**src/rtl/tracking_iq_pkg.sv**
```systemverilog
// rtl/tracking_iq_pkg.sv - shared field layout of tracking I/Q dump words
// Used by tracking_iq_collector and by the downstream tracking_iq_fifo reader.
// Word layout, MSB first: {chan, ie, ip, il, qe, qp, ql}.
package tracking_iq_pkg;

    localparam int ACC_WIDTH  = 17;
    localparam int CHAN_WIDTH = 6;
    localparam int N_FIELDS   = 6;
    localparam int SLOT_WIDTH = N_FIELDS * ACC_WIDTH;
    localparam int WIDTH      = CHAN_WIDTH + SLOT_WIDTH;

    localparam int QL_LSB  = 0 * ACC_WIDTH;
    localparam int QP_LSB  = 1 * ACC_WIDTH;
    localparam int QE_LSB  = 2 * ACC_WIDTH;
    localparam int IL_LSB  = 3 * ACC_WIDTH;
    localparam int IP_LSB  = 4 * ACC_WIDTH;
    localparam int IE_LSB  = 5 * ACC_WIDTH;
    localparam int TAG_LSB = SLOT_WIDTH;

    typedef logic [ACC_WIDTH-1:0]  acc_t;
    typedef logic [CHAN_WIDTH-1:0] chan_t;
    typedef logic [SLOT_WIDTH-1:0] slot_t;
    typedef logic [WIDTH-1:0]      word_t;

    function automatic slot_t pack_slot(acc_t ie, acc_t ip, acc_t il,
                                        acc_t qe, acc_t qp, acc_t ql);
        return {ie, ip, il, qe, qp, ql};
    endfunction

    function automatic word_t pack_word(chan_t chan, slot_t slot);
        return {chan, slot};
    endfunction

    function automatic chan_t word_tag(word_t word);
        return word[TAG_LSB +: CHAN_WIDTH];
    endfunction

endpackage

```
**src/rtl/tracking_rr_arbiter.sv**
```systemverilog
// rtl/tracking_rr_arbiter.sv - combinational round-robin request arbiter
// Ports:
//   request   in  N      per-channel request flags
//   enable    in  1      arbitration allowed this cycle
//   pointer   in  IDX_W  last granted index; search starts at pointer+1
//   grant     out N      one-hot grant (all zero when valid=0)
//   grant_idx out IDX_W  index of the granted channel
//   valid     out 1      a grant was issued
module tracking_rr_arbiter #(
    parameter int N     = 8,
    parameter int IDX_W = 3
) (
    input  logic [N-1:0]     request,
    input  logic             enable,
    input  logic [IDX_W-1:0] pointer,
    output logic [N-1:0]     grant,
    output logic [IDX_W-1:0] grant_idx,
    output logic             valid
);

    always_comb begin
        grant     = '0;
        grant_idx = '0;
        valid     = 1'b0;
        if (enable) begin
            // Walk from the farthest candidate back to pointer+1 so the
            // nearest requester after the pointer is the last to overwrite.
            for (int k = N; k >= 1; k--) begin
                if (request[(int'(pointer) + k) % N]) begin
                    valid     = 1'b1;
                    grant_idx = IDX_W'((int'(pointer) + k) % N);
                end
            end
        end
        if (valid) begin
            grant[grant_idx] = 1'b1;
        end
    end

endmodule

```
**src/rtl/tracking_iq_collector.sv**
```systemverilog
// rtl/tracking_iq_collector.sv - per-channel I/Q dump capture and tagged FIFO writer
// Ports:
//   clock       in  1                  rising-edge clock
//   reset_n     in  1                  synchronous active-low reset
//   clear       in  1                  synchronous soft clear (tracking restart)
//   acc_valid   in  N_CHANNELS         one-cycle dump strobe per channel
//   acc_data    in  N_CHANNELS*6*ACC   per channel {ie,ip,il,qe,qp,ql}, channel 0 in LSBs
//   fifo_rdreq  in  1                  consumer read request (snooped)
//   fifo_empty  in  1                  FIFO empty flag
//   fifo_wrreq  out 1                  registered FIFO write strobe
//   fifo_data   out WIDTH              registered {chan, ie,ip,il,qe,qp,ql}
//   fifo_sclr   out 1                  registered FIFO synchronous clear
//   pending     out N_CHANNELS         slot-occupied flags
//   overflow    out N_CHANNELS         sticky dropped-dump flags
module tracking_iq_collector
    import tracking_iq_pkg::*;
#(
    parameter int N_CHANNELS = 8,
    parameter int ACC_WIDTH  = tracking_iq_pkg::ACC_WIDTH,
    parameter int CHAN_WIDTH = tracking_iq_pkg::CHAN_WIDTH,
    parameter int WIDTH      = CHAN_WIDTH + N_FIELDS * ACC_WIDTH,
    parameter int DEPTH      = 4
) (
    input  logic                                  clock,
    input  logic                                  reset_n,
    input  logic                                  clear,
    input  logic [N_CHANNELS-1:0]                 acc_valid,
    input  logic [N_CHANNELS*N_FIELDS*ACC_WIDTH-1:0] acc_data,
    input  logic                                  fifo_rdreq,
    input  logic                                  fifo_empty,
    output logic                                  fifo_wrreq,
    output logic [WIDTH-1:0]                      fifo_data,
    output logic                                  fifo_sclr,
    output logic [N_CHANNELS-1:0]                 pending,
    output logic [N_CHANNELS-1:0]                 overflow
);

    localparam int SLOT_W = N_FIELDS * ACC_WIDTH;
    localparam int IDX_W  = (N_CHANNELS > 1) ? $clog2(N_CHANNELS) : 1;
    localparam int CRED_W = $clog2(DEPTH + 1);

    localparam logic [CRED_W-1:0] CRED_FULL = CRED_W'(DEPTH);
    localparam logic [CRED_W-1:0] CRED_ONE  = CRED_W'(1);
    localparam logic [IDX_W-1:0]  PTR_INIT  = IDX_W'(N_CHANNELS - 1);

    logic [SLOT_W-1:0]     slot [N_CHANNELS];
    logic [CRED_W-1:0]     credits;
    logic [IDX_W-1:0]      rr_ptr;
    logic [N_CHANNELS-1:0] grant;
    logic [IDX_W-1:0]      grant_idx;
    logic                  grant_valid;
    logic                  credit_ret;
    logic                  credit_ok;
    logic [N_CHANNELS-1:0] capture;
    logic [N_CHANNELS-1:0] dropped;

    // Credits are the only view of FIFO fullness; a word may be granted only
    // while at least one registered credit remains.
    assign credit_ok  = (credits != '0);
    assign credit_ret = fifo_rdreq & ~fifo_empty;

    tracking_rr_arbiter #(
        .N     (N_CHANNELS),
        .IDX_W (IDX_W)
    ) u_arbiter (
        .request   (pending),
        .enable    (credit_ok),
        .pointer   (rr_ptr),
        .grant     (grant),
        .grant_idx (grant_idx),
        .valid     (grant_valid)
    );

    // A slot being drained this cycle is free to take a new dump; otherwise an
    // occupied slot keeps its old data and the new dump is dropped.
    assign capture = acc_valid & (~pending | grant);
    assign dropped = acc_valid & pending & ~grant;

    always_ff @(posedge clock) begin
        for (int c = 0; c < N_CHANNELS; c++) begin
            if (capture[c]) begin
                slot[c] <= acc_data[c*SLOT_W +: SLOT_W];
            end
        end
    end

    always_ff @(posedge clock) begin
        if (!reset_n || clear) begin
            pending    <= '0;
            overflow   <= '0;
            fifo_wrreq <= 1'b0;
            fifo_data  <= '0;
            fifo_sclr  <= 1'b1;
            credits    <= CRED_FULL;
            rr_ptr     <= PTR_INIT;
        end else begin
            fifo_sclr  <= 1'b0;
            pending    <= (pending & ~grant) | acc_valid;
            overflow   <= overflow | dropped;
            fifo_wrreq <= grant_valid;
            if (grant_valid) begin
                fifo_data <= {CHAN_WIDTH'(grant_idx), slot[grant_idx]};
                rr_ptr    <= grant_idx;
            end
            if (credit_ret && !grant_valid) begin
                credits <= credits + CRED_ONE;
            end else if (!credit_ret && grant_valid) begin
                credits <= credits - CRED_ONE;
            end
        end
    end

    // A read returning a credit while already at DEPTH means the consumer
    // read more words than were ever written.
    always_ff @(posedge clock) begin
        if (reset_n && !clear) begin
            assert (!(credit_ret && !grant_valid && credits == CRED_FULL));
        end
    end

endmodule

```
**config.mk**
```make
export PLATFORM = ihp-sg13g2
export DESIGN_NAME = tracking_iq_collector
export DESIGN_NICKNAME = d
export VERILOG_FILES = /design/src/rtl/tracking_iq_pkg.sv /design/src/rtl/tracking_rr_arbiter.sv /design/src/rtl/tracking_iq_collector.sv
export SDC_FILE = /design/constraint.sdc
export NUM_CORES = 1
export LEC_CHECK = 0
export BUFFER_PORTS_ARGS = -buffer_cell sg13g2_buf_2
export CORE_MARGIN = 18
export CORE_UTILIZATION = 56
export CTS_CLUSTER_SIZE = 6
export DETAILED_ROUTE_END_ITERATION = 12
export GPL_ROUTABILITY_DRIVEN = 0
export PLACE_DENSITY = 0.83
export SYNTH_ARGS = -nofsm -noshare
export SYNTH_HDL_FRONTEND = slang
export SYNTH_SLANG_ARGS = --single-unit
```
**constraint.sdc**
```tcl
create_clock -name clock -period 2.9 [get_ports clock]
set_clock_uncertainty 0.15 [all_clocks]
set_input_delay 0.145 -clock clock [delete_from_list [all_inputs] [get_ports clock]]
set_output_delay 0.145 -clock clock [all_outputs]
set_load 0.02 [all_outputs]
```
==> impl_summary.md, run 1 <==
Yosys
In this run the cell area of the synthesized design comes to 80,500 µm². Synthesis inferred 945 register bits. The distinct cell type count after synthesis is 38. For this run, the number of Yosys warnings is 1. The synthesized area divided by synthesized cell count is 25.1 µm². The post-synthesis sequential area ratio is 0.575. Synthesis produced 3,205 cells.

Placement
The worst slack at placement is -109 ps. The wire-length estimate of the detail-placed layout is 183,000 µm. The number of I/O port buffers is 951. The placed instances occupy a cell area of 95,700 µm². Including well taps, the total number of placed cells is 5,278.

STA
The routed design could run at a clock period as short as 2980 ps. The total of endpoints with negative setup slack in the final report is 5. The tightest hold path in the finished design has a slack of 78.1 ps.

The number of max-fanout violations in the final report is 1. The worst slew slack as a fraction of its limit is 0.619. Timing would allow up to 335 MHz. The accumulated negative setup slack is -158 ps. The number of hold violations in the final report is 0.

In the post-route analysis, the smallest setup slack over all paths is -82.8 ps. Of the available clock period, the critical path in the final layout requires 1.03. For the pin with the worst max-slew slack, the measured transition is 955 ps. Setup repair after global routing could not meet its margin everywhere. The final max-slew violation count is 0.

Clocking
Clock-pin slew was measured on the worst setup and hold paths at 20 ps. The maximum count of clock buffers along a single path is 4. The tree is rooted in a sg13g2_buf_16. The clock latency of the later-clocked register in the worst-skew pair is 420 ps. Clock tree synthesis found a total of 945 sinks. Buffers inserted during clock tree synthesis total 207. The maximum level of the CTS H-tree is 5. TritonCTS built the clock tree.

Global routing
The aggregate global-route resource usage is 0.241. The number of antenna violations at the first check in global routing is 3. The first global-routing pass estimated 443,000 µm of wire. The aggregate global routing overflow is 0. The largest net degree at the start of global routing is 17. The via count of the first global-routing pass is 43.4k.

Drt
After detailed routing, the number of vias per cell comes to 7.32. For this run, design rule violations remaining after detail routing come to 0. Summed over all layers, the routed wires come to 344,000 µm. The length of the first detailed-routing pass in iterations is 5. Dividing the detail-routed wire length by the instance count gives 54.1 µm.

The Metal2 layer wirelength in the final routing is 150,000 µm. After detailed routing, the Metal4 layer carries 71,200 µm of wire. The total via count in the routed design is 46.6k.

The first-iteration detailed-routing DRC count is 6,880. The Metal3 layer wire length in the routed design is 120,000 µm. The remaining antenna violation count is 0.

Floorplan
The vertical extent of the die is 415 µm. The area enclosed by the die boundary is 172,000 µm². The starting utilization of the core area is 0.562.

From left edge to right edge, the die measures 415 µm. The number of placement rows is 100. The floorplan step defined a core boundary enclosing 143,000 µm². Pin placement for this block handled 955 I/O pins. Across the placement rows, the number of tap cells is 0.

Finish
The area added between synthesis and finish is 48.7%. The count of placed standard cells in the final layout, fillers left out is 6,359. The number of nets in the final layout is 7,184. The fraction of final layout cells with drive strength greater than 1 is 0.226. The total non-filler cell area in the finished layout is 120,000 µm². For this run, the share of the core covered by cells in the final layout is 0.836.

Min path
The path class of the lowest-slack min-delay path is in2reg.

Setup path
The nature of the critical path startpoint is a flop. The required time reported for the critical path endpoint is 3030 ps. The critical path class is reg2reg. The arrival time at the worst endpoint is 3110 ps. The critical path's slowest cell is sg13g2_dlygate4sd3_1. The largest fanout on the critical path is 8. The delay contributed by the slowest stage of the critical path is 380 ps. The sort of element at the end of the critical path is a flop. Traced cell by cell, the critical path runs through buf_8 -> mux2_1 -> mux4_1 -> mux2_1 -> a221oi_1 -> nor4_1 -> a221oi_1 -> buf_8 -> buf_1 -> and2_2 -> a21o_2 -> and2_2 -> buf_8 -> mux2_1 -> dlygate4sd3_1.

Power
IR analysis of the VDD net gives a maximum drop of 7130 µV. Dividing total power by cell area gives a power density of 420 nW/µm². The analysis attributes to cell leakage a power of 2950 nW. The overall power consumption is 50.2 mW.

Outcome
The flow ran to the end, but the final reports show violations. The final reports fail on max-fanout violations, negative setup slack.

Job
Across the run, the number of max-cap violations was 0.
## routing by layer
layer | share of wire | vias up | global-route usage
Metal1 | - | 17900 | -
Metal4 | 0.21 | 236 | 0.111
Metal2 | 0.44 | 22700 | 0.586
Metal3 | 0.35 | 5717 | 0.305
Metal5 | 0.0066 | - | 0.00180
## sequential cells by signal, summed over array words and instances (netlist names)
register	cells
overflow	8
fifo_sclr	1
fifo_data	105
pending	8
fifo_wrreq	1
rr_ptr	3
slot	816
credits	3
## worst paths after layout
path	cells after the start	slack, ps	startpoint	end
max	15	-80	rr_ptr[0]$_SDFFE_PP1P_	slot[0][19]$_DFFE_PP_
max reg2reg	15	-80	rr_ptr[0]$_SDFFE_PP1P_	slot[0][19]$_DFFE_PP_
min	6	80	fifo_rdreq	credits[1]$_SDFFE_PP0P_
min reg2reg	1	170	slot[6][19]$_DFFE_PP_	slot[6][19]$_DFFE_PP_
## power by group
| group | internal, mW | switching (mW) | total [mW] |
|---|---|---|---|
| registers | 20.1 | 1.30 | 21.4 |
| logic | 5.94 | 6.91 | 12.8 |
| clock network | 10.5 | 5.46 | 16.0 |
## cells by family (layout without fill, tap and decap cells)
logic type / after synthesis / after routing / share of synthesized area
XOR/XNOR: 4 / 4 / 0.000722
AND/OR/NAND/NOR: 348 / 348 / 0.0392
buffers and inverters: 312 / 2517 / 0.0638
other: 2 / 951 / 0.000180
flip-flops: 945 / 945 / 0.575
multiplexers: 1097 / 1097 / 0.251
AO/OA/AOI/OAI: 497 / 497 / 0.0693
## repair_timing
item,4_1_cts,5_1_grt
endpoints found under the hold margin,834,0
pin swaps,0,17
setup endpoints to repair,23,792
gates resized for setup,6,94
hold buffers,853,0
setup buffers,0,16
## final cells by class
class / instances / area, µm²
sequential: 945 / 46300
multi-input combinational: 1946 / 29100
timing repair buffer: 2271 / 27600
fill: 3604 / 23500
clock buffer: 210 / 9500
tie: 948 / 6880
inverter: 36 / 201
antenna: 3 / 16.3
## critical path, delay by kind of cell, from the launching register on
family	cells	cell delay [ps]
AND/OR/NAND/NOR	3	380
buffers and inverters	5	860
flip-flops	1	250
multiplexers	4	710
AO/OA/AOI/OAI	3	480
## layout by cell type (no fill, tap or decap), drive strengths merged, types with 42 or more instances in the layout
cell | synthesis | routed
a22oi | 71 | 71
tiehi | 1 | 945
a21oi | 106 | 106
a21o | 63 | 63
nand2 | 74 | 74
buf | 276 | 1629
dfrbpq | 945 | 945
dlygate4sd3 | 0 | 851
nand2b | 59 | 59
nor2 | 42 | 42
a221oi | 131 | 131
mux2 | 1081 | 1081
o21ai | 126 | 126
## synthesized netlist by cell type
cell type,n,share of area
sg13g2_nor2b_1,29,0.0033
sg13g2_buf_2,67,0.0076
sg13g2_a221oi_1,131,0.024
sg13g2_nor2_2,3,0.00041
sg13g2_buf_16,43,0.024
sg13g2_a21o_1,62,0.0098
sg13g2_or2_1,9,0.0010
sg13g2_a21oi_1,106,0.012
sg13g2_mux4_1,16,0.0076
sg13g2_nand3b_1,2,0.00032
sg13g2_and3_2,1,0.00016
sg13g2_nand2b_1,59,0.0067
sg13g2_inv_2,1,0.000090
sg13g2_nor2_1,39,0.0035
sg13g2_mux2_1,1081,0.24
sg13g2_dfrbpq_1,945,0.58
sg13g2_o21ai_1,126,0.014
sg13g2_tiehi,1,0.000090
sg13g2_and2_1,32,0.0036
sg13g2_tielo,1,0.000090
sg13g2_inv_1,35,0.0024
sg13g2_buf_4,51,0.0092
sg13g2_nand2_1,73,0.0066
sg13g2_nand3_1,28,0.0032
sg13g2_nor4_1,6,0.00081
sg13g2_or4_1,2,0.00036
sg13g2_a21o_2,1,0.00018
sg13g2_or3_1,3,0.00047
sg13g2_nor4_2,3,0.00081
sg13g2_nand4_1,23,0.0031
sg13g2_nor3_1,23,0.0026
sg13g2_nand2_2,1,0.00014
sg13g2_a22oi_1,71,0.0096
sg13g2_nor2b_2,6,0.00095
sg13g2_buf_1,66,0.0060
sg13g2_buf_8,49,0.014
sg13g2_xnor2_1,4,0.00072
sg13g2_nor3_2,6,0.0012
Power figures use the tool's default switching activity.
==> run 2: changes to the inputs <==
Settings changed: RECOVER_POWER set to 25.
==> impl_summary.md, run 2 (synthesis results as in run 1) <==
STA
The maximum frequency from static timing analysis is 336 MHz. Setup repair after global routing could not meet its margin everywhere. The pin slew with the least headroom to its limit is 966 ps. The smallest clock period supported by the final layout is computed as 2980 ps. The share of the cycle needed by the critical path after routing is 1.03. After routing, the total negative slack on setup checks comes to -181 ps.

The total of endpoints with negative setup slack in the final report is 4. Setup slack on the critical path of the routed design comes to -79.6 ps. The final max-slew violation count is 0. The number of max-fanout violations in the final report came to 1. The number of hold violations in the final report is 0. Measured against its own limit, the worst slew margin works out to 0.615.

Floorplan
The starting utilization of the core area is 0.562. In this run the core area contains 100 standard-cell rows. The number of tap cells inserted is 0. The vertical extent of the die is 415 µm. The region available for standard cell placement spans 143,000 µm².

The die is 415 µm wide. 955 I/O pins were placed. The area enclosed by the die boundary is 172,000 µm².

Outcome
The flow ran to the end, but the final reports show violations. The final reports fail on max-fanout violations, negative setup slack.

Setup path
The nature of the critical path startpoint is a flop. The worst register-to-register path ends at slot[0][19]$_DFFE_PP_. The setup check on the worst reg-to-reg path leaves a slack of -80 ps. The worst setup path is captured at a flop. The setup path with the least slack is of type reg2reg. Along the worst path, the maximum fanout reaches 8. The arrival time at the worst endpoint is 3110 ps. The startpoint of the most critical register-to-register path is rr_ptr[0]$_SDFFE_PP1P_. The length in cells of the worst reg-to-reg path is 15. The required time reported for the critical path endpoint is 3030 ps.

Power
Across the VDD grid, the largest voltage drop is 7160 µV. The analysis attributes to cell leakage a power of 2940 nW. The power per cell area is 420 nW/µm².

Drt
For this run, the detailed router's first-pass iteration total came to 5. After the first detailed-routing iteration, the DRC count stood at 6,812. In the detailed route, the total length drawn on Metal4 is 70,000 µm. Wire segments on Metal3 add up to 121,000 µm in the final route. After detailed routing, the number of remaining DRC violations is 0. Detailed routing inserted a total of 46.5k vias. After detailed routing, the wire length on Metal2 is 151,000 µm. Wires add up to 344,000 µm. The remaining antenna violation count is 0. The average wire per cell in the routed design is 54.1 µm. The ratio of routed vias to standard cells is 7.31.

Min path
The tightest min-delay check is of the in2reg type. The startpoint of the lowest-slack hold path is fifo_rdreq. The end point of the worst hold path is credits[1]$_SDFFE_PP0P_.

The worst hold path passes through 6 cells.

Global routing
In the global route stage, overall resource usage came out at 0.241. The wire length of the first global-routing pass is 443,000 µm. The largest net degree at the start of global routing is 17. The number of antenna violations at the first check in global routing is 3. Global routing finished with a remaining overflow of 0. The via count of the first global-routing pass is 43.4k.

Clocking
Clock tree synthesis found a total of 945 sinks. The clock latency of the later-clocked register in the worst-skew pair is 420 ps. The root buffer cell is sg13g2_buf_16.

The TritonCTS buffer count is 207. The H-tree generated during clock tree synthesis spans 5 levels. The clock tree from TritonCTS is built. After clock tree synthesis, the clock-pin slew on the worst setup and hold paths is 20 ps. The maximum count of clock buffers along a single path is 4.

Finish
Ranked by flip-flop count, first place goes to slot. In the layout the commonest cells are sg13g2_mux2_1 (1,080), sg13g2_tiehi (945), sg13g2_dfrbpq_1 (942). The number of flip-flops under the largest register name is 816. At the end of the flow the core is filled with cells to 0.834. Leaving out fill and tap cells, the most frequent cell in the layout is sg13g2_mux2_1. The area added between synthesis and finish is 48.4%. In the final layout, the registers with the most flip-flops are slot x816, fifo_data x105. The number of nets in the final layout is 7,184. The total non-filler cell area in the finished layout is 119,000 µm². The fraction of final layout cells with drive strength greater than 1 is 0.206.

Placement
After detailed placement, the total cell area comes to 95,700 µm². The worst slack at placement is -109 ps. The placed wire-length estimate after detailed placement is 183,000 µm. The number of I/O port buffers is 951.

Job
The max-capacitance violation count is 0.
## run 2: cell types whose count changed in the layout (fill, tap and decap cells not counted)
| cell | delta |
|---|---|
| sg13g2_buf_1 | +124 |
| sg13g2_buf_4 | -1 |
| sg13g2_buf_2 | -123 |
## run 2: routing by layer
metal   part of all wire  track usage  vias to the layer above
Metal2              0.44        0.586                    22800
Metal4              0.20        0.111                      210
Metal1                 -            -                    17900
Metal3              0.35        0.305                     5605
Metal5            0.0058      0.00180                        -
## run 2: area by class of cell
class / count / area (µm²)
tie cells: 948 / 6880
diodes: 3 / 16.3
repair buffers: 2271 / 27400
inverters: 36 / 201
clock buffers: 210 / 9500
flip-flops and latches: 945 / 46300
multi-input cells: 1946 / 29100
fillers: 3695 / 23800
## run 2: power breakdown
part,switching (mW),total (mW),internal (mW)
Combinational,6.91,12.8,5.86
Clock,5.47,16.0,10.5
Sequential,1.29,21.4,20.1
Total,13.7,50.1,36.5
## run 2: stage by stage
| stage | power, mW | instances | hold slack, ps |
|---|---|---|---|
| after floorplan | 27.9 | 4151 | 89.5 |
| after global placement | 31.2 | 5278 | 130 |
| after detailed placement | 31.4 | 5278 | 131 |
| after CTS | 47.3 | 6341 | 0.0570 |
| after global routing | 50.7 | 6359 | 14.5 |
| final | 50.1 | 6359 | 61.7 |
## run 2: worst max-delay path by stage
stage / start / endpoint / slack [ps] / depth (start not counted)
2_1_floorplan: pending[1]$_SDFF_PP0_ / slot[0][100]$_DFFE_PP_ / 500 / 17
5_1_grt: rr_ptr[0]$_SDFFE_PP1P_ / fifo_data[66]$_SDFFE_PP0P_ / -110 / 16
4_1_cts: rr_ptr[0]$_SDFFE_PP1P_ / fifo_data[16]$_SDFFE_PP0P_ / 2 / 14
3_5_place_dp: rr_ptr[0]$_SDFFE_PP1P_ / fifo_data[92]$_SDFFE_PP0P_ / -110 / 16
6_report: rr_ptr[0]$_SDFFE_PP1P_ / slot[0][19]$_DFFE_PP_ / -80 / 15
3_3_place_gp: rr_ptr[0]$_SDFFE_PP1P_ / fifo_data[92]$_SDFFE_PP0P_ / 3 / 16
## run 2: repair_timing
item / 4_1_cts / 5_1_grt
endpoints found under the setup margin: 23 / 792
hold buffers: 853 / 0
pin swaps: 0 / 17
hold endpoints to repair: 834 / 0
setup buffers: 0 / 16
resized for setup: 6 / 94
## run 2: worst max-delay path: stages (launching register included)
cell	delay, ps
sg13g2_dfrbpq_2	240
sg13g2_buf_8	110
sg13g2_mux2_1	190
sg13g2_mux4_1	220
sg13g2_mux2_1	140
sg13g2_a221oi_1	200
sg13g2_nor4_1	90
sg13g2_a221oi_1	170
sg13g2_buf_8	150
sg13g2_buf_1	90
sg13g2_and2_2	130
sg13g2_a21o_2	120
sg13g2_and2_2	160
sg13g2_buf_8	130
sg13g2_mux2_1	170
sg13g2_dlygate4sd3_1	380
